This design was run with modified .lib files in place of the original ASAP7 PDK's. Gate delays, capacitances and power were changed (see the excerpt below), so these are not the results of the original ASAP7. The PDK's .lef, .gds and wire RC files are unchanged.

**config.mk**
```make
export PLATFORM = asap7
export DESIGN_NAME = line_scan_ctrl
export DESIGN_NICKNAME = d
export VERILOG_FILES = /design/src/rtl/line_scan_ctrl_pkg.sv /design/src/rtl/line_scan_align.sv /design/src/rtl/line_scan_ctrl.sv
export SDC_FILE = /design/constraint.sdc
export NUM_CORES = 1
export LEC_CHECK = 0
export BC_NLDM_LIB_FILES = /design/modified/asap7sc7p5t_AO_RVT_FF_nldm_211120.lib /design/modified/asap7sc7p5t_INVBUF_RVT_FF_nldm_220122.lib /design/modified/asap7sc7p5t_OA_RVT_FF_nldm_211120.lib /design/modified/asap7sc7p5t_SIMPLE_RVT_FF_nldm_211120.lib /design/modified/asap7sc7p5t_SEQ_RVT_FF_nldm_220123.lib
export BUFFER_PORTS_ARGS = -buffer_cell BUFx3_ASAP7_75t_R
export CAP_MARGIN = 20
export CELL_PAD_IN_SITES_DETAIL_PLACEMENT = 0
export CELL_PAD_IN_SITES_GLOBAL_PLACEMENT = 1
export CORE_MARGIN = 2
export CORE_UTILIZATION = 45
export CORNER = BC
export DETAILED_ROUTE_END_ITERATION = 16
export GPL_ROUTABILITY_DRIVEN = 1
export PLACE_DENSITY = 0.86
export SLEW_MARGIN = 20
export SYNTH_ARGS = -nofsm -noshare
export SYNTH_HDL_FRONTEND = slang
export SYNTH_SLANG_ARGS = --single-unit
```
**constraint.sdc**
```tcl
# times in ps, capacitances in fF
create_clock -name ADC_CLK -period 905 [get_ports ADC_CLK]
set_input_delay 90.5 -clock ADC_CLK [delete_from_list [all_inputs] [get_ports ADC_CLK]]
set_output_delay 90.5 -clock ADC_CLK [all_outputs]
set_load 1 [all_outputs]
```
**src/rtl/line_scan_ctrl_pkg.sv**
```systemverilog
// Shared types and defaults for the line scan sequencer and its pixel alignment stage.
package line_scan_ctrl_pkg;

  localparam int PIX_W_DEF   = 12;
  localparam int CNT_W_DEF   = 14;
  localparam int ADC_LAT_DEF = 2;

  typedef enum logic [2:0] {
    ST_IDLE   = 3'd0,
    ST_SI     = 3'd1,
    ST_SKIP   = 3'd2,
    ST_ACTIVE = 3'd3,
    ST_TAIL   = 3'd4
  } scan_state_e;

  typedef struct packed {
    logic valid;
    logic sol;
    logic eol;
  } sideband_t;

endpackage

```
**src/rtl/line_scan_align.sv**
```systemverilog
// Delays pixel framing by ADC_LAT cycles so it lines up with the ADC sample,
// then registers sample and framing together as the output pixel.
module line_scan_align
  import line_scan_ctrl_pkg::*;
#(
  parameter int PIX_W   = PIX_W_DEF,
  parameter int ADC_LAT = ADC_LAT_DEF
) (
  input  logic             clk,
  input  logic             rst_n,
  input  sideband_t        push_i,
  input  logic [PIX_W-1:0] din_i,
  output sideband_t        out_o,
  output logic [PIX_W-1:0] data_o,
  output logic             pending_o
);

  sideband_t [ADC_LAT-1:0] dly_q, dly_d;
  sideband_t               out_q, out_d;
  logic [PIX_W-1:0]        data_q, data_d;

  // Shift the framing delay line and capture the sample that matches its head.
  always_comb begin
    dly_d    = dly_q;
    dly_d[0] = push_i;
    for (int i = 1; i < ADC_LAT; i++) begin
      dly_d[i] = dly_q[i-1];
    end
    out_d = dly_q[ADC_LAT-1];
    if (dly_q[ADC_LAT-1].valid) begin
      data_d = din_i;
    end else begin
      data_d = data_q;
    end
  end

  // Any framing still in flight keeps the block busy.
  always_comb begin
    pending_o = 1'b0;
    for (int i = 0; i < ADC_LAT; i++) begin
      pending_o = pending_o | dly_q[i].valid;
    end
  end

  // Delay line and output registers.
  always_ff @(posedge clk) begin
    if (!rst_n) begin
      dly_q  <= '0;
      out_q  <= '0;
      data_q <= '0;
    end else begin
      dly_q  <= dly_d;
      out_q  <= out_d;
      data_q <= data_d;
    end
  end

  assign out_o  = out_q;
  assign data_o = data_q;

endmodule

```
**src/rtl/line_scan_ctrl.sv**
```systemverilog
// Line acquisition sequencer: issues SENSOR_SI, walks skip/active/tail pixel
// periods and emits a latency-aligned, SOL/EOL framed pixel stream.
module line_scan_ctrl
  import line_scan_ctrl_pkg::*;
#(
  parameter int PIX_W   = PIX_W_DEF,
  parameter int CNT_W   = CNT_W_DEF,
  parameter int ADC_LAT = ADC_LAT_DEF
) (
  input  logic             ADC_CLK,
  input  logic             ADC_RSTN,
  input  logic             ENABLE,
  input  logic             START,
  input  logic [CNT_W-1:0] CFG_SKIP,
  input  logic [CNT_W-1:0] CFG_ACTIVE,
  input  logic [CNT_W-1:0] CFG_PERIOD,
  input  logic             CLR_OVR,
  input  logic [PIX_W-1:0] ADC_DIN,
  output logic             SENSOR_SI,
  output logic             BUSY,
  output logic [PIX_W-1:0] PIX_DATA,
  output logic             PIX_VALID,
  output logic             PIX_SOL,
  output logic             PIX_EOL,
  input  logic             PIX_READY,
  output logic             OVERRUN,
  output logic [15:0]      LINE_CNT
);

  localparam logic [CNT_W:0] CNT_ONE = {{CNT_W{1'b0}}, 1'b1};

  scan_state_e      state_q, state_d, state_seq;
  logic [CNT_W:0]   pix_cnt_q, pix_cnt_d;
  logic [CNT_W-1:0] skip_q, skip_d, active_q, active_d, period_q, period_d;
  logic [15:0]      line_cnt_q, line_cnt_d;
  logic             si_q, si_d;
  logic             ovr_q, ovr_d;

  logic [CNT_W-1:0] cur_skip, cur_active, cur_period;
  logic [CNT_W:0]   win_end, span, eff_m1;
  logic             line_end;
  sideband_t        push_s, out_s;
  logic             pending_s;

  // During SI the shadows are still loading, so decisions use the live config.
  always_comb begin
    if (state_q == ST_SI) begin
      cur_skip   = CFG_SKIP;
      cur_active = CFG_ACTIVE;
      cur_period = CFG_PERIOD;
    end else begin
      cur_skip   = skip_q;
      cur_active = active_q;
      cur_period = period_q;
    end
    win_end = {1'b0, cur_skip} + {1'b0, cur_active};
    span    = win_end + CNT_ONE;
    if ({1'b0, cur_period} > span) begin
      eff_m1 = {1'b0, cur_period} - CNT_ONE;
    end else begin
      eff_m1 = win_end;
    end
    line_end = (pix_cnt_q == eff_m1);
  end

  // Next state, pixel counter, shadow config and line counter.
  always_comb begin
    state_seq  = state_q;
    pix_cnt_d  = pix_cnt_q + CNT_ONE;
    skip_d     = skip_q;
    active_d   = active_q;
    period_d   = period_q;
    line_cnt_d = line_cnt_q;
    case (state_q)
      ST_IDLE: begin
        pix_cnt_d = '0;
        if (ENABLE || START) begin
          state_seq = ST_SI;
        end else begin
          state_seq = ST_IDLE;
        end
      end
      ST_SI: begin
        skip_d     = CFG_SKIP;
        active_d   = CFG_ACTIVE;
        period_d   = CFG_PERIOD;
        line_cnt_d = line_cnt_q + 16'd1;
        if (CFG_ACTIVE == '0) begin
          state_seq = ST_TAIL;
        end else if (CFG_SKIP == '0) begin
          state_seq = ST_ACTIVE;
        end else begin
          state_seq = ST_SKIP;
        end
      end
      ST_SKIP: begin
        if (pix_cnt_q == {1'b0, skip_q}) begin
          state_seq = ST_ACTIVE;
        end else begin
          state_seq = ST_SKIP;
        end
      end
      ST_ACTIVE: begin
        if (pix_cnt_q == win_end) begin
          state_seq = ST_TAIL;
        end else begin
          state_seq = ST_ACTIVE;
        end
      end
      ST_TAIL: begin
        state_seq = ST_TAIL;
      end
      default: begin
        state_seq = ST_IDLE;
      end
    endcase

    // The end-of-line point can fall in SI, ACTIVE or TAIL and overrides them.
    if ((state_q != ST_IDLE) && line_end) begin
      pix_cnt_d = '0;
      if (ENABLE) begin
        state_d = ST_SI;
      end else begin
        state_d = ST_IDLE;
      end
    end else begin
      state_d = state_seq;
    end
  end

  // Framing for the pixel of this cycle and output-side status.
  always_comb begin
    push_s.valid = (state_q == ST_ACTIVE);
    push_s.sol   = push_s.valid && (pix_cnt_q == ({1'b0, skip_q} + CNT_ONE));
    push_s.eol   = push_s.valid && (pix_cnt_q == win_end);
    si_d         = (state_d == ST_SI);
    if (out_s.valid && !PIX_READY) begin
      ovr_d = 1'b1;
    end else if (CLR_OVR) begin
      ovr_d = 1'b0;
    end else begin
      ovr_d = ovr_q;
    end
  end

  // Sequencer registers.
  always_ff @(posedge ADC_CLK) begin
    if (!ADC_RSTN) begin
      state_q    <= ST_IDLE;
      pix_cnt_q  <= '0;
      skip_q     <= '0;
      active_q   <= '0;
      period_q   <= '0;
      line_cnt_q <= 16'd0;
      si_q       <= 1'b0;
      ovr_q      <= 1'b0;
    end else begin
      state_q    <= state_d;
      pix_cnt_q  <= pix_cnt_d;
      skip_q     <= skip_d;
      active_q   <= active_d;
      period_q   <= period_d;
      line_cnt_q <= line_cnt_d;
      si_q       <= si_d;
      ovr_q      <= ovr_d;
    end
  end

  line_scan_align #(
    .PIX_W   (PIX_W),
    .ADC_LAT (ADC_LAT)
  ) u_align (
    .clk       (ADC_CLK),
    .rst_n     (ADC_RSTN),
    .push_i    (push_s),
    .din_i     (ADC_DIN),
    .out_o     (out_s),
    .data_o    (PIX_DATA),
    .pending_o (pending_s)
  );

  assign SENSOR_SI = si_q;
  assign BUSY      = (state_q != ST_IDLE) || pending_s;
  assign PIX_VALID = out_s.valid;
  assign PIX_SOL   = out_s.sol;
  assign PIX_EOL   = out_s.eol;
  assign OVERRUN   = ovr_q;
  assign LINE_CNT  = line_cnt_q;

endmodule

```
**asap7_excerpts/config.mk**
```make
# From asap7/config.mk (excerpt)
# The design's config.mk overrides what is set with ?=.
export DONT_USE_CELLS          = *x1p*_ASAP7* *xp*_ASAP7*
export DONT_USE_CELLS          += SDF* ICG*
export PLACE_DENSITY ?= 0.60
export MIN_ROUTING_LAYER       ?= M2
export MIN_CLK_ROUTING_LAYER   ?= M4
export MAX_ROUTING_LAYER       ?= M7
```
**asap7_excerpts/tech.lef**
```lef
# From asap7/lef/asap7_tech_1x_201209.lef (excerpt)
LAYER M1
  TYPE ROUTING ;
  DIRECTION VERTICAL ;
  PITCH 0.036 ;
  WIDTH 0.018 ;
END M1
LAYER M2
  TYPE ROUTING ;
  DIRECTION HORIZONTAL ;
  WIDTH 0.018 ;
  PITCH 0.045 0.036 ;
END M2
LAYER M3
  TYPE ROUTING ;
  DIRECTION VERTICAL ;
  PITCH 0.036 ;
  WIDTH 0.018 ;
END M3
LAYER M4
  TYPE ROUTING ;
  DIRECTION HORIZONTAL ;
  PITCH 0.048 ;
  WIDTH 0.024 ;
END M4
LAYER M5
  TYPE ROUTING ;
  DIRECTION VERTICAL ;
  PITCH 0.048 ;
  WIDTH 0.024 ;
END M5
LAYER M6
  TYPE ROUTING ;
  DIRECTION HORIZONTAL ;
  PITCH 0.064 ;
  WIDTH 0.032 ;
END M6
LAYER M7
  TYPE ROUTING ;
  DIRECTION VERTICAL ;
  PITCH 0.064 ;
  WIDTH 0.032 ;
  TYPE ROUTING ;
  DIRECTION VERTICAL ;
END M7
# From asap7/lef/asap7sc7p5t_28_R_1x_220121a.lef (excerpt)
SITE asap7sc7p5t
  CLASS CORE ;
  SIZE 0.054 BY 0.270 ;
END asap7sc7p5t
```
**asap7_excerpts/setRC.tcl**
```tcl
# From asap7/setRC.tcl (excerpt)
# Resistance in kohm and capacitance in fF, per um of wire. Final timing uses extracted values instead.
set_layer_rc -layer M2 -resistance 4.62311E-02 -capacitance 1.84542E-01
set_layer_rc -layer M3 -resistance 3.63251E-02 -capacitance 1.53955E-01
set_layer_rc -layer M4 -resistance 2.03083E-02 -capacitance 1.89434E-01
set_layer_rc -layer M5 -resistance 1.93005E-02 -capacitance 1.71593E-01
set_layer_rc -layer M6 -resistance 1.18619E-02 -capacitance 1.76146E-01
set_layer_rc -layer M7 -resistance 1.25311E-02 -capacitance 1.47030E-01
set_wire_rc -signal -resistance 3.23151E-02 -capacitance 1.73323E-01
set_wire_rc -clock -resistance 5.13971E-02 -capacitance 1.44549E-01
```
**asap7_excerpts/modified/cells.lib**
```liberty
/* modified .lib: these are not the original PDK's values */
/* Excerpt of the modified library that the flow read. Cells: for some kinds of gate, the type with
   the most total area after synthesis of the first run. Some cells of the worst setup path after
   synthesis of the first run are included. Some of that path's arcs have their delay table, with
   only the index points near the path's slews and loads. Where several tables fit an arc's edges,
   the slowest sets its delay; tables that set no delay on this path are left out. Further tables
   are examples, with their first few index points only. Units and nominal conditions, the same in
   each file, are given once. Other cells, attributes and tables are omitted. */
/* /design/modified/asap7sc7p5t_AO_RVT_FF_nldm_211120.lib (modified) */
library (asap7sc7p5t_AO_RVT_FF_nldm_211120) {
  delay_model : table_lookup;
  capacitive_load_unit (1,ff);
  leakage_power_unit : "1pW";
  time_unit : "1ps";
  voltage_unit : "1V";
  input_threshold_pct_fall : 50;
  input_threshold_pct_rise : 50;
  nom_voltage : 0.77;
  output_threshold_pct_fall : 50;
  output_threshold_pct_rise : 50;
  slew_lower_threshold_pct_fall : 10;
  slew_lower_threshold_pct_rise : 10;
  slew_upper_threshold_pct_fall : 90;
  slew_upper_threshold_pct_rise : 90;
  lu_table_template (delay_template_7x7_x1) {
    variable_1 : input_net_transition;
    variable_2 : total_output_net_capacitance;
  }
  power_lut_template (power_template_7x7_x1) {
    variable_1 : input_transition_time;
    variable_2 : total_output_net_capacitance;
  }
  cell (AO21x1_ASAP7_75t_R) {
    area : 0.08748;
    leakage_power () {
      value : 50.8494;
    }
    pin (Y) {
      direction : output;
      function : "(A1 * A2) + (B)";
      max_capacitance : 46.08;
      timing () {
        related_pin : "B";
        timing_sense : positive_unate;
        timing_type : combinational;
        when : "(!A1 * A2)";
        cell_fall (delay_template_7x7_x1) {
          index_1 ("5, 10, 20");
          index_2 ("1.44, 2.88, 5.76");
          values ( \
            "14.9369, 18.2363, 24.2551", \
            "15.9083, 19.1979, 25.2259", \
            "17.7443, 21.0537, 27.0846" \
          );
        }
      }
      internal_power () {
        related_pin : "B";
        when : "(!A1 * !A2)";
        rise_power (power_template_7x7_x1) {
          index_1 ("5, 10, 20");
          index_2 ("0.72, 1.44, 2.88");
          values ( \
            "0.151967, 0.159116, 0.165316", \
            "0.14467, 0.150553, 0.15697", \
            "0.140398, 0.14573, 0.152507" \
          );
        }
      }
    }
    pin (A1) {
      direction : input;
      capacitance : 0.539407;
      rise_capacitance : 0.539407;
      fall_capacitance : 0.532089;
    }
    pin (A2) {
      direction : input;
      capacitance : 0.551731;
      rise_capacitance : 0.551731;
      fall_capacitance : 0.551581;
    }
    pin (B) {
      direction : input;
      capacitance : 0.551983;
      rise_capacitance : 0.545332;
      fall_capacitance : 0.551983;
    }
  }
}
/* /design/modified/asap7sc7p5t_INVBUF_RVT_FF_nldm_220122.lib (modified) */
library (asap7sc7p5t_INVBUF_RVT_FF_nldm_211120) {
  lu_table_template (delay_template_7x7_x1) {
    variable_1 : input_net_transition;
    variable_2 : total_output_net_capacitance;
  }
  cell (BUFx2_ASAP7_75t_R) {
    area : 0.0729;
    leakage_power () {
      value : 73.062;
    }
    pin (Y) {
      direction : output;
      function : "A";
      max_capacitance : 92.16;
    }
    pin (A) {
      direction : input;
      capacitance : 0.403929;
      rise_capacitance : 0.403929;
      fall_capacitance : 0.403694;
    }
  }
  cell (BUFx3_ASAP7_75t_R) {
    area : 0.08748;
    pin (Y) {
      direction : output;
      function : "A";
      max_capacitance : 92.16;
      timing () {
        related_pin : "A";
        timing_sense : positive_unate;
        timing_type : combinational;
        cell_fall (delay_template_7x7_x1) {
          index_1 ("10, 20");
          index_2 ("1.44, 2.88, 5.76, 11.52");
          values ( \
            "15.7197, 17.5569, 20.6459, 26.1174", \
            "19.2358, 21.0687, 24.1634, 29.6496" \
          );
        }
      }
    }
    pin (A) {
      direction : input;
      capacitance : 0.485459;
      rise_capacitance : 0.485356;
      fall_capacitance : 0.485459;
    }
  }
  cell (INVx1_ASAP7_75t_R) {
    area : 0.04374;
    leakage_power () {
      value : 24.4622;
    }
    pin (Y) {
      direction : output;
      function : "!A";
      max_capacitance : 46.08;
    }
    pin (A) {
      direction : input;
      capacitance : 0.690553;
      rise_capacitance : 0.690515;
      fall_capacitance : 0.690553;
    }
  }
  cell (INVx2_ASAP7_75t_R) {
    area : 0.05832;
    pin (Y) {
      direction : output;
      function : "!A";
      max_capacitance : 92.16;
      timing () {
        related_pin : "A";
        timing_sense : negative_unate;
        timing_type : combinational;
        cell_fall (delay_template_7x7_x1) {
          index_1 ("10, 20, 40");
          index_2 ("1.44, 2.88, 5.76");
          values ( \
            "4.75056, 6.54522, 9.48311", \
            "5.97366, 8.3688, 12.0283", \
            "7.49676, 10.7336, 15.6199" \
          );
        }
      }
    }
    pin (A) {
      direction : input;
      capacitance : 1.33365;
      rise_capacitance : 1.33268;
      fall_capacitance : 1.33365;
    }
  }
}
/* /design/modified/asap7sc7p5t_OA_RVT_FF_nldm_211120.lib (modified) */
library (asap7sc7p5t_OA_RVT_FF_nldm_211120) {
  lu_table_template (delay_template_7x7_x1) {
    variable_1 : input_net_transition;
    variable_2 : total_output_net_capacitance;
  }
  cell (OA211x2_ASAP7_75t_R) {
    area : 0.11664;
    leakage_power () {
      value : 67.0207;
    }
    pin (Y) {
      direction : output;
      function : "(A1 * B * C) + (A2 * B * C)";
      max_capacitance : 92.16;
    }
    pin (A1) {
      direction : input;
      capacitance : 0.481638;
      rise_capacitance : 0.477609;
      fall_capacitance : 0.481638;
    }
    pin (A2) {
      direction : input;
      capacitance : 0.507673;
      rise_capacitance : 0.50736;
      fall_capacitance : 0.507673;
    }
    pin (B) {
      direction : input;
      capacitance : 0.388945;
      rise_capacitance : 0.388945;
      fall_capacitance : 0.382959;
    }
    pin (C) {
      direction : input;
      capacitance : 0.398062;
      rise_capacitance : 0.398062;
      fall_capacitance : 0.390836;
    }
  }
  cell (OA21x2_ASAP7_75t_R) {
    area : 0.10206;
    pin (Y) {
      direction : output;
      function : "(A1 * B) + (A2 * B)";
      max_capacitance : 92.16;
      timing () {
        related_pin : "A1";
        timing_sense : positive_unate;
        timing_type : combinational;
        cell_fall (delay_template_7x7_x1) {
          index_1 ("20, 40, 80");
          index_2 ("1.44, 2.88, 5.76");
          values ( \
            "30.7871, 34.5458, 40.7632", \
            "36.071, 39.9517, 46.3653", \
            "44.0961, 48.1858, 54.7914" \
          );
        }
      }
    }
    pin (A1) {
      direction : input;
      capacitance : 0.550338;
      rise_capacitance : 0.543007;
      fall_capacitance : 0.550338;
    }
    pin (A2) {
      direction : input;
      capacitance : 0.577156;
      rise_capacitance : 0.577156;
      fall_capacitance : 0.577095;
    }
    pin (B) {
      direction : input;
      capacitance : 0.566326;
      rise_capacitance : 0.566326;
      fall_capacitance : 0.560034;
    }
  }
}
/* /design/modified/asap7sc7p5t_SIMPLE_RVT_FF_nldm_211120.lib (modified) */
library (asap7sc7p5t_SIMPLE_RVT_FF_nldm_250407) {
  lu_table_template (delay_template_7x7) {
    variable_1 : input_net_transition;
    variable_2 : total_output_net_capacitance;
  }
  power_lut_template (power_template_7x7) {
    variable_1 : input_transition_time;
    variable_2 : total_output_net_capacitance;
  }
  cell (AND3x1_ASAP7_75t_R) {
    area : 0.08748;
    cell_leakage_power : 47.0721;
    leakage_power () {
      value : 47.0721;
    }
    pin (Y) {
      direction : output;
      function : "(A * B * C)";
      max_capacitance : 46.08;
    }
    pin (A) {
      direction : input;
      capacitance : 0.463859;
      rise_capacitance : 0.46322;
      fall_capacitance : 0.463859;
    }
    pin (B) {
      direction : input;
      capacitance : 0.434837;
      rise_capacitance : 0.434837;
      fall_capacitance : 0.426906;
    }
    pin (C) {
      direction : input;
      capacitance : 0.458246;
      rise_capacitance : 0.458246;
      fall_capacitance : 0.449769;
    }
  }
  cell (AND5x2_ASAP7_75t_R) {
    area : 0.2916;
    pin (Y) {
      direction : output;
      function : "(A * B * C * D * E)";
      max_capacitance : 368.64;
      timing () {
        related_pin : "E";
        timing_sense : positive_unate;
        timing_type : combinational;
        cell_rise (delay_template_7x7) {
          index_1 ("20, 40, 80");
          index_2 ("5.76, 11.52, 23.04");
          values ( \
            "53.1301, 65.856, 88.4941", \
            "55.5974, 68.347, 91.019", \
            "58.5187, 71.4358, 94.2869" \
          );
        }
      }
    }
    pin (A) {
      direction : input;
      capacitance : 0.771507;
      rise_capacitance : 0.769129;
      fall_capacitance : 0.771507;
    }
    pin (B) {
      direction : input;
      capacitance : 0.737406;
      rise_capacitance : 0.737406;
      fall_capacitance : 0.715389;
    }
    pin (C) {
      direction : input;
      capacitance : 0.759977;
      rise_capacitance : 0.759977;
      fall_capacitance : 0.737768;
    }
    pin (D) {
      direction : input;
      capacitance : 0.736334;
      rise_capacitance : 0.736334;
      fall_capacitance : 0.711597;
    }
    pin (E) {
      direction : input;
      capacitance : 0.728013;
      rise_capacitance : 0.728013;
      fall_capacitance : 0.703249;
    }
  }
  cell (MAJx2_ASAP7_75t_R) {
    area : 0.13122;
    cell_leakage_power : 119.145;
    leakage_power () {
      value : 119.145;
    }
    pin (Y) {
      direction : output;
      function : "(A * B) + (A * C) + (B * C)";
      max_capacitance : 92.16;
      timing () {
        related_pin : "A";
        timing_sense : positive_unate;
        timing_type : combinational;
        cell_rise (delay_template_7x7) {
          index_1 ("5, 10");
          index_2 ("1.44, 2.88, 5.76");
          values ( \
            "15.0712, 17.4029, 21.3918", \
            "16.3811, 18.7092, 22.6884" \
          );
        }
      }
    }
    pin (A) {
      direction : input;
      capacitance : 0.547874;
      rise_capacitance : 0.547874;
      fall_capacitance : 0.54762;
    }
    pin (B) {
      direction : input;
      capacitance : 1.03808;
      rise_capacitance : 1.02891;
      fall_capacitance : 1.03808;
    }
    pin (C) {
      direction : input;
      capacitance : 0.89396;
      rise_capacitance : 0.891843;
      fall_capacitance : 0.89396;
    }
  }
  cell (NAND2x1_ASAP7_75t_R) {
    area : 0.08748;
    cell_leakage_power : 62.7996;
    leakage_power () {
      value : 62.7996;
    }
    pin (Y) {
      direction : output;
      function : "(!A) + (!B)";
      max_capacitance : 46.08;
      timing () {
        related_pin : "A";
        timing_sense : negative_unate;
        timing_type : combinational;
        cell_rise (delay_template_7x7) {
          index_1 ("5, 10, 20");
          index_2 ("2.88, 5.76");
          values ( \
            "14.7412, 22.9987", \
            "16.5529, 24.8409", \
            "20.2651, 28.5681" \
          );
        }
      }
    }
    pin (A) {
      direction : input;
      capacitance : 0.873974;
      rise_capacitance : 0.873974;
      fall_capacitance : 0.846701;
    }
    pin (B) {
      direction : input;
      capacitance : 0.875246;
      rise_capacitance : 0.873941;
      fall_capacitance : 0.875246;
    }
  }
  cell (NOR2x1_ASAP7_75t_R) {
    area : 0.08748;
    cell_leakage_power : 24.7714;
    leakage_power () {
      value : 24.7714;
    }
    pin (Y) {
      direction : output;
      function : "(!A * !B)";
      max_capacitance : 46.08;
      timing () {
        related_pin : "B";
        timing_sense : negative_unate;
        timing_type : combinational;
        cell_fall (delay_template_7x7) {
          index_1 ("10, 20, 40, 80");
          index_2 ("0.72, 1.44");
          values ( \
            "10.144, 12.9734", \
            "12.5987, 16.3399", \
            "15.8962, 20.7592", \
            "20.2584, 26.6565" \
          );
        }
      }
    }
    pin (A) {
      direction : input;
      capacitance : 0.904235;
      rise_capacitance : 0.873783;
      fall_capacitance : 0.904235;
    }
    pin (B) {
      direction : input;
      capacitance : 0.916478;
      rise_capacitance : 0.916478;
      fall_capacitance : 0.914851;
    }
  }
  cell (OR3x1_ASAP7_75t_R) {
    area : 0.08748;
    cell_leakage_power : 44.4121;
    leakage_power () {
      value : 44.4121;
    }
    pin (Y) {
      direction : output;
      function : "(A) + (B) + (C)";
      max_capacitance : 46.08;
    }
    pin (A) {
      direction : input;
      capacitance : 0.496808;
      rise_capacitance : 0.496808;
      fall_capacitance : 0.495875;
    }
    pin (B) {
      direction : input;
      capacitance : 0.466022;
      rise_capacitance : 0.45711;
      fall_capacitance : 0.466022;
    }
    pin (C) {
      direction : input;
      capacitance : 0.491164;
      rise_capacitance : 0.481204;
      fall_capacitance : 0.491164;
    }
  }
  cell (OR5x1_ASAP7_75t_R) {
    area : 0.11664;
    pin (Y) {
      direction : output;
      function : "(A) + (B) + (C) + (D) + (E)";
      max_capacitance : 46.08;
      timing () {
        related_pin : "E";
        timing_sense : positive_unate;
        timing_type : combinational;
        cell_fall (delay_template_7x7) {
          index_1 ("5, 10");
          index_2 ("0.72, 1.44");
          values ( \
            "36.5496, 40.2327", \
            "37.5189, 41.1929" \
          );
        }
      }
    }
    pin (A) {
      direction : input;
      capacitance : 0.431178;
      rise_capacitance : 0.431178;
      fall_capacitance : 0.429731;
    }
    pin (B) {
      direction : input;
      capacitance : 0.397083;
      rise_capacitance : 0.388424;
      fall_capacitance : 0.397083;
    }
    pin (C) {
      direction : input;
      capacitance : 0.39556;
      rise_capacitance : 0.386481;
      fall_capacitance : 0.39556;
    }
    pin (D) {
      direction : input;
      capacitance : 0.395869;
      rise_capacitance : 0.386084;
      fall_capacitance : 0.395869;
    }
    pin (E) {
      direction : input;
      capacitance : 0.426853;
      rise_capacitance : 0.416445;
      fall_capacitance : 0.426853;
    }
  }
  cell (XNOR2x1_ASAP7_75t_R) {
    area : 0.17496;
    pin (Y) {
      direction : output;
      function : "(A * B) + (!A * !B)";
      max_capacitance : 46.08;
      timing () {
        related_pin : "B";
        timing_sense : positive_unate;
        timing_type : combinational;
        when : "A";
        cell_rise (delay_template_7x7) {
          index_1 ("10, 20, 40, 80");
          index_2 ("0.72, 1.44, 2.88");
          values ( \
            "17.5346, 19.1925, 22.02", \
            "19.5149, 21.1904, 24.0402", \
            "22.4477, 24.1551, 27.0646", \
            "26.6818, 28.4377, 31.4438" \
          );
        }
      }
    }
    pin (A) {
      direction : input;
      capacitance : 1.31135;
      rise_capacitance : 1.27653;
      fall_capacitance : 1.31135;
    }
    pin (B) {
      direction : input;
      capacitance : 1.32541;
      rise_capacitance : 1.31426;
      fall_capacitance : 1.32541;
    }
  }
  cell (XNOR2x2_ASAP7_75t_R) {
    area : 0.16038;
    cell_leakage_power : 80.2698;
    leakage_power () {
      value : 80.2698;
    }
    pin (Y) {
      direction : output;
      function : "(A * B) + (!A * !B)";
      max_capacitance : 92.16;
      internal_power () {
        related_pin : "B";
        rise_power (power_template_7x7) {
          index_1 ("5, 10");
          index_2 ("1.44, 2.88");
          values ( \
            "1.05063, 1.06721", \
            "1.0406, 1.05618" \
          );
        }
      }
    }
    pin (A) {
      direction : input;
      capacitance : 0.844147;
      rise_capacitance : 0.839147;
      fall_capacitance : 0.844147;
    }
    pin (B) {
      direction : input;
      capacitance : 0.791185;
      rise_capacitance : 0.791185;
      fall_capacitance : 0.716209;
    }
  }
}
/* /design/modified/asap7sc7p5t_SEQ_RVT_FF_nldm_220123.lib (modified) */
library (asap7sc7p5t_SEQ_RVT_FF_nldm_220123) {
  lu_table_template (delay_template_7x7) {
    variable_1 : input_net_transition;
    variable_2 : total_output_net_capacitance;
  }
  power_lut_template (passive_power_template_7x1) {
    variable_1 : input_transition_time;
  }
  cell (DFFHQNx1_ASAP7_75t_R) {
    area : 0.2916;
    leakage_power () {
      value : 61.7862;
    }
    pin (QN) {
      direction : output;
      function : "IQN";
      max_capacitance : 46.08;
      timing () {
        related_pin : "CLK";
        timing_sense : non_unate;
        timing_type : rising_edge;
        cell_rise (delay_template_7x7) {
          index_1 ("5, 10");
          index_2 ("0.72, 1.44");
          values ( \
            "33.4174, 36.7153", \
            "34.9745, 38.2331" \
          );
        }
      }
    }
    pin (CLK) {
      direction : input;
      capacitance : 0.396728;
      rise_capacitance : 0.393261;
      fall_capacitance : 0.396728;
      internal_power () {
        when : "(!D * !QN)";
        fall_power (passive_power_template_7x1) {
          index_1 ("5, 10, 20");
          values ( \
            "0.503657, 0.499592, 0.495973" \
          );
        }
      }
    }
    pin (D) {
      direction : input;
      capacitance : 0.472226;
      rise_capacitance : 0.472226;
      fall_capacitance : 0.470635;
    }
    ff (IQN,IQNN) {
      clocked_on : "CLK";
      next_state : "!D";
    }
  }
}
```
Results with the modified .lib:
Word-level counts from Yosys, hierarchy flattened
Cells that the tools add are included.
{"block": "op_classes", "addsub": 6, "n_lt_le_gt_ge": 1, "n_eq_ne": 9, "n_mux": 14, "n_bitwise": 2, "reduce_logical": 13}
{"op": "equality test 15 bit", "count": 3}
{"op": "2-to-1 mux 14 bit", "count": 3}
{"op": "adder 15 x 1 -> 15 bit, second input constant", "count": 2}
{"op": "logical NOT 14 bit", "count": 2}
{"op": "adder 16 x 1 -> 16 bit, second input constant", "count": 1}
{"op": "adder 14 x 1 -> 15 bit, second input constant", "count": 1}
{"op": "adder 14 x 14 -> 15 bit", "count": 1}
{"op": "equality test 15 x 14 -> 1 bit", "count": 1}
{"op": "greater-than comparator 14 x 15 -> 1 bit", "count": 1}
{"op": "2-to-1 mux 15 bit", "count": 1}
{"op": "case mux 3 bit (5 select lines)", "count": 1}
{"op": "subtractor 14 x 1 -> 15 bit, second input constant", "count": 1}
{"op": "2-to-1 mux 3 bit", "count": 3}
{"op": "equality test 3 x 1 -> 1 bit, second input constant", "count": 2}
{"op": "equality test 3 x 2 -> 1 bit, second input constant", "count": 2}
{"op": "2-to-1 mux 1 bit", "count": 6}
{"op": "logical AND 1 bit", "count": 4}
{"op": "equality test 3 bit, second input constant", "count": 1}
{"op": "logical NOT 3 bit", "count": 1}
{"op": "nonzero test 3 bit", "count": 1}
{"op": "OR reduction 3 bit", "count": 1}
{"op": "logical OR 1 bit", "count": 2}
{"op": "nonzero test 2 bit", "count": 1}
{"op": "logical NOT 1 bit", "count": 1}
{"op": "other kinds (2)", "count": 2}
{"block": "totals", "register_bits": 99, "input_bits": 60}

Depth between registers and ports, before layout
Gate-level depths: netlist of the first run.
{"block": "depth", "word_depth": 10, "ltp_mapped": 30, "depth_no_buf": 20}

By module
A second synthesis of the first run with hierarchy kept.
{"block": "hier_totals", "cells_unflattened": 1068, "area_unflattened_um2": 128.931}
{"mod": "line_scan_ctrl", "instances": 1, "cells_each": 987, "area_per_inst_um2": 118.040, "seq_area_each_um2": 22.745}
{"mod": "line_scan_align", "instances": 1, "cells_each": 81, "area_per_inst_um2": 10.891, "seq_area_each_um2": 6.124}

Least setup slack after synthesis of the first run
No wires, ideal clock.
{"block": "synth_path", "path_kind": "flip-flop to flip-flop", "startpoint": "register state_q[0]", "endpoint": "register pix_cnt_q[0]", "setup_time_ps": 7.4, "t_arrival_ps": 798.7, "path_slack_ps": 98.9, "path_stages_with_launch": 30, "n_path_buf": 9, "period_less_slack_ps": 806.1, "cell_sequence": "DFFHQNx1 BUFx2 INVx2 BUFx2 NAND2x1 BUFx2 BUFx2 BUFx2 BUFx2 BUFx2 NOR2x1 AO21x1 FAx1 AND3x1 OA21x2 AND2x4 AND3x1 AND4x1 AND5x2 XNOR2x1 OA211x2 OAI21x1 AO211x2 AND2x2 OA21x2 OR4x1 OR5x1 BUFx3 BUFx6f AND4x2"}
{"block": "synth_between", "elab_chain_len": 9, "word_cells_on_any_way": 14, "cone_classes": "add/sub (3); order compare (1); eq/ne (2); mux (4); reduce/logical (4)"}
{"element": "start: declaration", "line_no": "line_scan_ctrl.sv:32", "source": "scan_state_e state_q, state_d, state_seq;"}
{"element": "start signal: assignment", "line_no": "line_scan_ctrl.sv:158", "source": "state_q <= state_d;"}
{"element": "equality test 3 x 1 -> 1 bit", "line_no": "line_scan_ctrl.sv:47", "source": "if (state_q == ST_SI) begin"}
{"element": "2-to-1 mux 14 bit"}
{"element": "adder 14 x 14 -> 15 bit", "line_no": "line_scan_ctrl.sv:56", "source": "win_end = {1'b0, cur_skip} + {1'b0, cur_active};"}
{"element": "adder 15 x 1 -> 15 bit", "line_no": "line_scan_ctrl.sv:57", "source": "span = win_end + CNT_ONE;"}
{"element": "greater-than comparator 14 x 15 -> 1 bit", "line_no": "line_scan_ctrl.sv:58", "source": "if ({1'b0, cur_period} > span) begin"}
{"element": "2-to-1 mux 15 bit", "line_no": "line_scan_ctrl.sv:58"}
{"element": "equality test 15 bit", "line_no": "line_scan_ctrl.sv:63", "source": "line_end = (pix_cnt_q == eff_m1);"}
{"element": "logical AND 1 bit", "line_no": "line_scan_ctrl.sv:119", "source": "if ((state_q != ST_IDLE) && line_end) begin"}
{"element": "OR reduction 3 bit (no line) (*)"}
{"element": "end signal: assignment", "line_no": "line_scan_ctrl.sv:159", "source": "pix_cnt_q <= pix_cnt_d;"}
{"element": "end: declaration", "line_no": "line_scan_ctrl.sv:33", "source": "logic [CNT_W:0] pix_cnt_q, pix_cnt_d;"}
Mark *: on every way between the ends. The rest lies on a longest branch, timed or not.
A chain may end at the register's enable or synchronous reset.

Worst setup path after layout of the first run
{"block": "layout_path", "startpoint": "register state_q[2]", "endpoint": "register pix_cnt_q[13]"}
Same word-level chain as after synthesis.

The excerpt's cells in the synthesized netlist of the first run
{"cell_type": "DFFHQNx1", "count": 99, "area_um2": 28.868}
{"cell_type": "XNOR2x2", "count": 73, "area_um2": 11.708}
{"cell_type": "AO21x1", "count": 75, "area_um2": 6.561}
{"cell_type": "AND3x1", "count": 60, "area_um2": 5.249}
{"cell_type": "OA211x2", "count": 45, "area_um2": 5.249}
{"cell_type": "OR3x1", "count": 58, "area_um2": 5.074}
{"cell_type": "NAND2x1", "count": 55, "area_um2": 4.811}
{"cell_type": "BUFx2", "count": 58, "area_um2": 4.228}
{"cell_type": "NOR2x1", "count": 41, "area_um2": 3.587}
{"cell_type": "INVx1", "count": 79, "area_um2": 3.455}
{"cell_type": "OA21x2", "count": 33, "area_um2": 3.368}
{"cell_type": "MAJx2", "count": 11, "area_um2": 1.443}
{"cell_type": "OR5x1", "count": 4, "area_um2": 0.467}
{"cell_type": "XNOR2x1", "count": 2, "area_um2": 0.350}
{"cell_type": "AND5x2", "count": 1, "area_um2": 0.292}
{"cell_type": "BUFx3", "count": 1, "area_um2": 0.087}
{"cell_type": "INVx2", "count": 1, "area_um2": 0.058}
{"cell_type": "types not in the excerpt (32)", "count": 309, "area_um2": 37.602}
{"cell_type": "all cells", "count": 1005, "area_um2": 122.457}

Cell delays on the worst setup path before layout of the first run
No wires, ideal clock.
{"block": "synth_launch", "path_kind": "flip-flop to flip-flop", "launch_clock_arrival_ps": 0.0}
{"cell_type": "DFFHQNx1", "pins": "CLK->QN", "edges": "rise->rise", "input_transition_ps": 0.0, "fanout": 1, "output_load_fF": 0.40, "cell_delay_ps": 30.4, "out_arrival_ps": 30.4}
{"cell_type": "BUFx2", "pins": "A->Y", "edges": "rise->rise", "input_transition_ps": 10.4, "fanout": 8, "output_load_fF": 4.62, "cell_delay_ps": 22.0, "out_arrival_ps": 52.4}
{"cell_type": "INVx2", "pins": "A->Y", "edges": "rise->fall", "input_transition_ps": 19.1, "fanout": 5, "output_load_fF": 2.88, "cell_delay_ps": 8.2, "out_arrival_ps": 60.6}
{"cell_type": "BUFx2", "pins": "A->Y", "edges": "fall->fall", "input_transition_ps": 9.9, "fanout": 10, "output_load_fF": 4.90, "cell_delay_ps": 22.7, "out_arrival_ps": 83.2}
{"cell_type": "NAND2x1", "pins": "A->Y", "edges": "fall->rise", "input_transition_ps": 17.4, "fanout": 9, "output_load_fF": 4.56, "cell_delay_ps": 24.1, "out_arrival_ps": 107.4}
{"cell_type": "BUFx2", "pins": "A->Y", "edges": "rise->rise", "input_transition_ps": 35.9, "fanout": 10, "output_load_fF": 6.11, "cell_delay_ps": 30.7, "out_arrival_ps": 138.1}
{"cell_type": "BUFx2", "pins": "A->Y", "edges": "rise->rise", "input_transition_ps": 24.6, "fanout": 10, "output_load_fF": 7.08, "cell_delay_ps": 29.8, "out_arrival_ps": 167.9}
{"cell_type": "BUFx2", "pins": "A->Y", "edges": "rise->rise", "input_transition_ps": 27.5, "fanout": 10, "output_load_fF": 6.46, "cell_delay_ps": 29.5, "out_arrival_ps": 197.4}
{"cell_type": "BUFx2", "pins": "A->Y", "edges": "rise->rise", "input_transition_ps": 25.5, "fanout": 10, "output_load_fF": 7.05, "cell_delay_ps": 30.0, "out_arrival_ps": 227.4}
{"cell_type": "BUFx2", "pins": "A->Y", "edges": "rise->rise", "input_transition_ps": 27.4, "fanout": 10, "output_load_fF": 7.77, "cell_delay_ps": 31.5, "out_arrival_ps": 258.8}
{"cell_type": "NOR2x1", "pins": "B->Y", "edges": "rise->fall", "input_transition_ps": 29.9, "fanout": 1, "output_load_fF": 0.55, "cell_delay_ps": 13.2, "out_arrival_ps": 272.1}
{"cell_type": "AO21x1", "pins": "B->Y", "edges": "fall->fall", "input_transition_ps": 14.5, "fanout": 2, "output_load_fF": 2.78, "cell_delay_ps": 19.8, "out_arrival_ps": 291.9}
{"cell_type": "[... 6 more ...]"}
{"cell_type": "AND5x2", "pins": "E->Y", "edges": "rise->rise", "input_transition_ps": 25.6, "fanout": 5, "output_load_fF": 4.58, "cell_delay_ps": 51.2, "out_arrival_ps": 528.2}
{"cell_type": "XNOR2x1", "pins": "B->Y", "edges": "rise->rise", "input_transition_ps": 29.9, "fanout": 1, "output_load_fF": 0.51, "cell_delay_ps": 20.5, "out_arrival_ps": 548.7}
{"cell_type": "OA211x2", "pins": "A2->Y", "edges": "rise->rise", "input_transition_ps": 18.1, "fanout": 1, "output_load_fF": 1.23, "cell_delay_ps": 33.4, "out_arrival_ps": 582.1}
{"cell_type": "OAI21x1", "pins": "B->Y", "edges": "rise->fall", "input_transition_ps": 14.8, "fanout": 2, "output_load_fF": 1.74, "cell_delay_ps": 17.0, "out_arrival_ps": 599.1}
{"cell_type": "AO211x2", "pins": "C->Y", "edges": "fall->fall", "input_transition_ps": 21.4, "fanout": 10, "output_load_fF": 6.16, "cell_delay_ps": 23.9, "out_arrival_ps": 623.0}
{"cell_type": "AND2x2", "pins": "B->Y", "edges": "fall->fall", "input_transition_ps": 16.8, "fanout": 6, "output_load_fF": 4.56, "cell_delay_ps": 31.1, "out_arrival_ps": 654.1}
{"cell_type": "OA21x2", "pins": "A1->Y", "edges": "fall->fall", "input_transition_ps": 22.0, "fanout": 1, "output_load_fF": 0.50, "cell_delay_ps": 28.9, "out_arrival_ps": 682.9}
{"cell_type": "OR4x1", "pins": "A->Y", "edges": "fall->fall", "input_transition_ps": 9.1, "fanout": 1, "output_load_fF": 0.43, "cell_delay_ps": 24.8, "out_arrival_ps": 707.8}
{"cell_type": "OR5x1", "pins": "E->Y", "edges": "fall->fall", "input_transition_ps": 9.7, "fanout": 1, "output_load_fF": 0.49, "cell_delay_ps": 36.3, "out_arrival_ps": 744.0}
{"cell_type": "BUFx3", "pins": "A->Y", "edges": "fall->fall", "input_transition_ps": 11.6, "fanout": 9, "output_load_fF": 3.82, "cell_delay_ps": 19.1, "out_arrival_ps": 763.2}
{"cell_type": "BUFx6f", "pins": "A->Y", "edges": "fall->fall", "input_transition_ps": 11.1, "fanout": 10, "output_load_fF": 4.65, "cell_delay_ps": 16.8, "out_arrival_ps": 779.9}
{"cell_type": "AND4x2", "pins": "D->Y", "edges": "fall->fall", "input_transition_ps": 8.4, "fanout": 1, "output_load_fF": 0.47, "cell_delay_ps": 18.7, "out_arrival_ps": 798.7}
{"block": "synth_path_end", "t_arrival_ps": 798.7, "required_time_ps": 897.6, "path_slack_ps": 98.9}

Results with the modified .lib:
==> results of run 1 <==
-- cell families (layout without fill, tap and decap cells) --
| family | after synthesis | after routing | synth area share (%) |
|---|---|---|---|
| simple gates | 389 | 389 | 29.9 |
| compound gates | 251 | 251 | 23.8 |
| flops | 99 | 99 | 23.6 |
| fa+ha+maj | 12 | 12 | 1.35 |
| xor+xnor | 108 | 108 | 14.2 |
| buf+inv | 146 | 193 | 7.20 |
-- Yosys cell counts (all sizes together) (7+ instances only) --
| master | count |
|---|---|
| INV | 80 |
| AO221 | 7 |
| XNOR2 | 75 |
| NOR2 | 42 |
| NAND2 | 55 |
| OR2 | 38 |
| DFFHQN | 99 |
| AND4 | 25 |
| AO21 | 77 |
| OA211 | 45 |
| AOI22 | 7 |
| AOI21 | 22 |
| OA21 | 33 |
| OR4 | 17 |
| AO22 | 10 |
| NOR3 | 7 |
| MAJ | 11 |
| OR3 | 58 |
| AND3 | 64 |
| OAI21 | 23 |
| AND2 | 60 |
| BUF | 66 |
| XOR2 | 33 |
| AND5 | 14 |
-- power by group through the flow --
| stage | clock network [mW] | logic, mW | registers (mW) |
|---|---|---|---|
| 2_1_floorplan | 0 | 0.487 | 0.140 |
| 3_3_place_gp | 0 | 0.525 | 0.148 |
| 3_5_place_dp | 0 | 0.527 | 0.149 |
| 4_1_cts | 0.0849 | 0.528 | 0.144 |
| 5_1_grt | 0.0894 | 0.553 | 0.145 |
| 6_report | 0.0840 | 0.531 | 0.144 |
-- state kept, by name, summed over array words and instances (netlist names), 12 cells and up --
name            count
LINE_CNT           16
pix_cnt_q          15
active_q           14
period_q           14
skip_q             14
u_align.data_o     12
-- worst register-to-register path, delay by kind of cell, from the launching register on --
kind | cells | stage delay (ps)
buffers and inverters | 1 | 34
adder cells (fa/ha/maj) | 1 | 23
flip-flops | 1 | 55
AO/OA/AOI/OAI | 8 | 269
AND/OR/NAND/NOR | 10 | 417
-- area by class of cell --
| type | count | area [sq um] | area share [%] |
|---|---|---|---|
| timing repair buffer | 97 | 8.49 | 6.47 |
| inverter | 80 | 3.51 | 2.68 |
| clock buffer | 11 | 1.36 | 1.03 |
| sequential | 99 | 28.9 | 22.0 |
| clock inverter | 5 | 0.700 | 0.533 |
| multi-input combinational | 760 | 84.8 | 64.6 |
| tap | 120 | 3.50 | 2.67 |
-- stage by stage --
step | power, mW | util (%) | setup slack [ps] | hold slack [ps]
floorplan | 0.627 | - | 98.9 | 35.1
global placement | 0.674 | 48.6 | 122 | 35.2
detailed placement | 0.676 | 48.6 | 110 | 35.4
CTS | 0.757 | 49.4 | 112 | 35.9
global route | 0.788 | 49.4 | 84.8 | 36.9
finish | 0.759 | 49.4 | 105 | 36.0
-- cell usage in the layout, fill, tap and decap left out, drive strengths merged --
cell type  instances
AO211              4
OR4               17
OA211             45
XOR2              33
NAND2             55
OA33               1
FA                 1
AOI21             22
OAI22              2
AOI211             4
AND4              25
OA221              1
AND3              64
OR2               38
BUF              108
NOR2              42
MAJ               11
OAI21             23
OA21              33
OA31               3
AOI22              7
XNOR2             75
OR3               58
CKINVDC            1
AND2              60
AO21              77
AO32               2
DFFHQN            99
AO22              10
AO31               2
OA22               3
INV               84
OR5                4
AOI221             5
AND5              14
NAND3              5
AO221              7
NOR3               7
-- worst max path at each step --
stage               depth (start not counted)  slack, ps                  endpoint                   from
floorplan                                  29         99   pix_cnt_q[0]$_SDFF_PP0_  state_q[0]$_SDFF_PN0_
global placement                           20        122  pix_cnt_q[12]$_SDFF_PP0_  state_q[2]$_SDFF_PN0_
detailed placement                         20        110  pix_cnt_q[10]$_SDFF_PP0_  state_q[2]$_SDFF_PN0_
CTS                                        20        112  pix_cnt_q[13]$_SDFF_PP0_  state_q[2]$_SDFF_PN0_
global route                               20         85  pix_cnt_q[13]$_SDFF_PP0_  state_q[2]$_SDFF_PN0_
finish                                     20        105  pix_cnt_q[13]$_SDFF_PP0_  state_q[2]$_SDFF_PN0_
-- per-layer routing --
metal  up-vias  share of wire, %
M1        3599                 -
M2        5106                41
M3         500                46
M4          74               9.7
M5           0               3.1
M6           0                 0
M7           -                 0
==> metrics, run 1 <==
Crit. End Element=flip-flop; post-cts hold buffer count=0; FF-to-FF setup slack=roughly 100 ps; cell mode on critical path=OA21x2; min-delay src=u_align.dly_d[5]$_SDFF_PN0_; post-synthesis sequential area ratio=23.6%; Max-Cap Viols=0; cell taking the most area after synthesis=DFFHQNx1; internal power=between 0.4 and 0.5 mW; CTS resizes=0; syn_nets=between 1,000 and 1,500; family with the most delay on the worst path=simple AND/OR/NAND/NOR gates; Final ANT Viol Nets=0; Max Fclk=1.25 GHz; end of the worst register-to-register path=pix_cnt_q[13]$_SDFF_PP0_; vias in the first global route=about 8,200; arrival time at the worst endpoint=between 800 and 900 ps; Post-Syn Instances=approximately 1,000; Tcrit/Tclk final=a little under 90%; Starting Density=between 40% and 50%; Clock Tree Root=BUFx4; HP Class=reg2reg; CTS buffer count=9; Pins Over Slew Limit=0; Cells on Worst Hold Path=1; CTS Buffer Depth=2; critical path cell sequence=AND2x4 -> NAND2x2 -> BUFx3 -> OA21x2 -> FAx1 -> AND3x1 -> OA21x2 -> AND2x4 -> AND3x1 -> AND4x1 -> AND5x2 -> OAI21x1 -> OA211x2 -> OAI21x1 -> AOI211x1 -> OA21x2 -> OA21x2 -> OR4x1 -> OR5x1 -> AND5x1; global-route wire length before repair=around 4300 um; FF-to-FF path depth=20; DR vias=a little over 9,000; Worst-path clk slew=~28 ps; Inserted Diodes=0; Final #Nets=between 1,000 and 1,500; TritonCTS clock tree=done; largest net degree at the start of global routing=85; most crowded layer after global routing=M2; final hold violations=0; CP max stage cell=OR5x1; Worst VDD drop=~2.9 mV; status=complete, no violations; combinational power share=approximately 70%; DRT Pass-1 Iters=4; P_sw=between 0.3 and 0.4 mW; Vias/cell=between 7 and 8; fraction of layout cells with a size suffix above 1=41.6%; M3 wire len=between 1000 and 1500 um; hold endpoint=u_align.dly_q[5]$_SDFF_PN0_; ys flop type=DFFHQNx1; setup TNS=0 ps; Tmin final=800 ps; Tot GR Track Use=under 10%; final setup vio count=0; IO Pins=94; CP bufs+invs=1; worst skew pair latency=between 50 and 60 ps; GR Util M2=about a fifth; drt first-iter violations=220; postcts setup bufs=0; DIE HEIGHT=20.5 um; M3 Use GR=roughly 15%; Rel. slew slack=between 40% and 50%; global placer's final weighted congestion=about 0.6; Worst Skew=between 5 and 6 ps; core area=~270 sq um; post-synth top area share=between 20% and 30%; Worst Path Required=between 900 and 1000 ps; top cells by area, synth=DFFHQNx1, XNOR2x2, AO21x1, XOR2x2, AND3x1; RSZ-0062 raised after global routing=no; Synth cell types=49; sequential share of power=around a fifth; Synth Warn #=1; CP max stage delay=69 ps; CP Max Fanout=38; Clock Power Share=11.1%; Total Wirelength=2810 um; Residual DRC=0; global route overflow=0; crit start category=flip-flop; Port Buffer Count=93; num rows=60; fillers=1,400; Design Area, Final=about 130 sq um; Mapped Area=around 120 sq um; Worst-Margin Slew=roughly 160 ps; H-tree lvl count=3; Clock Sinks=between 90 and 100; pwr/cell area=5780 mW/mm^2; Final Non-Filler Cells=about 1,200; Leak=~56 nW; Switching Share=a little over two fifths; area grow syn2layout=7.18%; Die X=20.5 um; routing usage on M4=under 10%; M4 WL=273 um; Post-DP Area=between 100 and 150 sq um; RR Startpoint=state_q[2]$_SDFF_PN0_; #FFs+latches synth=99; die area=420 sq um; WL M2=~1200 um; Placed Cells=1,156; mean routed wirelength per cell=roughly 2.4 um; Crit Path Class=reg2reg; Avg Cell Area, Syn=around 0.12 sq um; hpwl dp=2180 um; Post-synth ARST share=0%
Power figures use the tool's default switching activity.
==> run 2: changes to the inputs <==
--- a/config.mk
+++ b/config.mk
@@ -16,6 +16,7 @@
 export DETAILED_ROUTE_END_ITERATION = 16
 export GPL_ROUTABILITY_DRIVEN = 1
 export PLACE_DENSITY = 0.86
+export SETUP_SLACK_MARGIN = 40.0
 export SLEW_MARGIN = 20
 export SYNTH_ARGS = -nofsm -noshare
 export SYNTH_HDL_FRONTEND = slang
==> constraint.sdc (replaced) <==
# times in ps, capacitances in fF
create_clock -name ADC_CLK -period 820 [get_ports ADC_CLK]
set_input_delay 82 -clock ADC_CLK [delete_from_list [all_inputs] [get_ports ADC_CLK]]
set_output_delay 82 -clock ADC_CLK [all_outputs]
set_load 1 [all_outputs]
Results with the modified .lib:
==> run 2 against run 1 <==
Net effect:
- sequential cell count unchanged
- sequential share of layout area about the same
- combinational power is 11% higher
- routed wire length up 0.21%
- core utilization about the same
- first-iteration DRC count shrank 7.7%
- clock skew decreased by 1.6 ps
- clock power rose by 6.3%
- count of clock-buffer cells in the layout down 1
- power increased by 11%
- non-clock buffer count rose by 3
==> metrics, run 2 (synthesized netlist as in run 1, its figures left out) <==
Residual DRC=0 (unchanged); worst skew pair latency=56 ps (-2 ps); Final #Nets=1,111 (+0.27%); min-delay src=u_align.dly_q[3]$_SDFF_PN0_; Worst-Margin Slew=183 ps (+20.9 ps); CTS buffer count=9 (unchanged); Worst Skew=4.35 ps (-1.61 ps); die area=420 sq um (unchanged); hold endpoint=u_align.out_o[0]$_SDFF_PN0_; combinational power share=70.4% (+0.5 points); Vias/cell=7.91 (about the same); Worst VDD drop=2.27 mV (-22%); vias in the first global route=8,149 (-0.025%); CP max stage cell=OR5x2; status=complete, no violations; Port Buffer Count=93 (unchanged); drt first-iter violations=203 (-7.7%); Die X=20.5 um (unchanged); CP Max Fanout=38 (unchanged); CTS Buffer Depth=2 (unchanged); Max-Cap Viols=0 (unchanged); sequential share of power=19.0% (about the same); largest net degree at the start of global routing=85 (unchanged); IO Pins=94 (unchanged); global placer's final weighted congestion=0.582 (-2.5%); DR vias=9,299 (+0.22%); core area=266 sq um (unchanged); fraction of layout cells with a size suffix above 1=41.9% (+0.26 points); H-tree lvl count=3 (unchanged); final setup vio count=0 (unchanged); global route overflow=0 (unchanged); Crit Path Class=reg2reg; WHS=36.0 ps (+0.0316 ps); num rows=60 (unchanged); DRT Pass-1 Iters=4 (unchanged); Final ANT Viol Nets=0 (unchanged); cell mode on critical path=OA21x2; max reg flops=16 (unchanged); Rel. slew slack=42.9% (-6.5 points); Core Util, Final=49.4% (about the same); Leak=55.7 nW (+0.37%); Worst-path clk slew=25 ps (-3 ps); TritonCTS clock tree=done; Crit path depth=20 (unchanged); family with the most delay on the worst path=simple AND/OR/NAND/NOR gates; Inserted Diodes=0 (unchanged); Starting Density=46.0% (unchanged); hpwl dp=2180 um (about the same); DIE HEIGHT=20.5 um (unchanged); RR Startpoint=state_q[2]$_SDFF_PN0_; crit start category=flip-flop; RSZ-0062 raised after global routing=no; DP Worst Slack=49.8 ps (-60.4 ps); Total Wirelength=2820 um (+0.21%); pwr/cell area=6390 mW/mm^2 (+11%); FF-to-FF path depth=20 (unchanged); HP Class=reg2reg; mean routed wirelength per cell=2.40 um (about the same); Switching Share=41.9% (+0.17 points); Cells on Worst Hold Path=1 (unchanged); end of the worst register-to-register path=pix_cnt_q[4]$_SDFF_PP0_; CP bufs+invs=0 (-1); Clock Sinks=99 (unchanged); Pins Over Slew Limit=0 (unchanged); Max Fclk=1.32 GHz (+5.4%); Tcrit/Tclk final=92.6% (+4.2 points); Clock Power Share=10.6% (-0.5 points); Clock Tree Root=BUFx4; area grow syn2layout=7.20% (about the same); Worst Path Required=874 ps (-84 ps); final worst setup slack=61.0 ps (-43.9 ps); Crit. End Element=flip-flop; setup TNS=0 ps (unchanged); arrival time at the worst endpoint=813 ps (-40 ps); most frequent cells in the layout=BUFx3, DFFHQNx1, INVx1; final hold violations=0 (unchanged); commonest non-fill, non-tap cell in the layout=BUFx3; CP max stage delay=62 ps (-7 ps); global-route wire length before repair=4320 um (+0.35%); Tmin final=759 ps (-41.1 ps); post-cts hold buffer count=0 (unchanged); FF-to-FF setup slack=61 ps (-44 ps); fillers=1,384 (-1.1%); Tot GR Track Use=7.97% (+0.022 points); internal power=0.487 mW (+10%); critical path cell sequence=AND2x6 -> AND2x2 -> OR3x1 -> OA21x2 -> FAx1 -> AND3x1 -> OA21x2 -> AND2x4 -> AND3x1 -> AND4x1 -> AND5x2 -> OAI21x1 -> OA211x2 -> OAI21x1 -> AOI211x1 -> OA21x2 -> OA21x2 -> OR4x1 -> OR5x2 -> AND5x1; P_sw=0.352 mW (+11%)
run 2: cell count changes in the layout (fill, tap and decap cells not counted), sizes merged:
cell	before	now
BUF	108	110
CKINVDC	1	0
INV	84	86
run 2: how the worst max path moves through the flow:
| stage | start | end |
|---|---|---|
| 2_1_floorplan | state_q[0]$_SDFF_PN0_ | pix_cnt_q[0]$_SDFF_PP0_ |
| 3_3_place_gp | state_q[2]$_SDFF_PN0_ | pix_cnt_q[13]$_SDFF_PP0_ |
| 3_5_place_dp | state_q[2]$_SDFF_PN0_ | pix_cnt_q[13]$_SDFF_PP0_ |
| 4_1_cts | state_q[2]$_SDFF_PN0_ | pix_cnt_q[4]$_SDFF_PP0_ |
| 5_1_grt | state_q[1]$_SDFF_PN0_ | pix_cnt_q[12]$_SDFF_PP0_ |
| 6_report | state_q[2]$_SDFF_PN0_ | pix_cnt_q[4]$_SDFF_PP0_ |
run 2: layer usage:
metal  track usage, %  wire length (um)  vias up
M2               19.4              1140     5080
M5               1.87                80        0
M3               15.3              1300      545
M6                  0                 0        0
M4               2.24               293       71
M7                  0                 0        -
M1                  -                 -     3603
run 2: power by group through the flow:
stage                     Sequential (mW)  Clock, mW  Combinational, mW
after global routing                0.160     0.0964              0.615
after floorplan                     0.154          0              0.538
after detailed placement            0.164          0              0.586
after global placement              0.164          0              0.583
final                               0.159     0.0893              0.591
after CTS                           0.159     0.0909              0.587
run 2: through the flow:
| stage | std cells | instance area (sq um) | power [mW] |
|---|---|---|---|
| 5_1_grt | 1175 | 131 | 0.872 |
| 2_1_floorplan | 1005 | 123 | 0.693 |
| 4_1_cts | 1175 | 131 | 0.837 |
| 6_report | 1175 | 131 | 0.839 |
| 3_3_place_gp | 1159 | 129 | 0.747 |
| 3_5_place_dp | 1159 | 129 | 0.750 |
run 2: repair_timing:
action | CTS | global route
setup buffers | 0 | 0
gates resized for setup | 0 | 2
setup endpoints to repair | 0 | 17
run 2: worst reg2reg max path, stage delays in order (launching register included):
cell      delay, ps
DFFHQNx1         53
AND2x6           47
AND2x2           42
OR3x1            24
OA21x2           22
FAx1             22
AND3x1           34
OA21x2           38
AND2x4           26
AND3x1           34
AND4x1           45
AND5x2           53
OAI21x1          14
OA211x2          45
OAI21x1          14
AOI211x1         27
OA21x2           58
OA21x2           32
OR4x1            29
OR5x2            62
AND5x1           41
run 2: area by class of cell:
class / instances / area, sq um / area share [%]
Clock buffer: 10 / 1.24 / 0.944
Clock inverter: 6 / 0.539 / 0.411
Inverter: 80 / 3.51 / 2.68
Multi-Input combinational cell: 760 / 84.9 / 64.6
Sequential cell: 99 / 28.9 / 22.0
Tap cell: 120 / 3.50 / 2.67
Timing Repair Buffer: 100 / 8.75 / 6.66
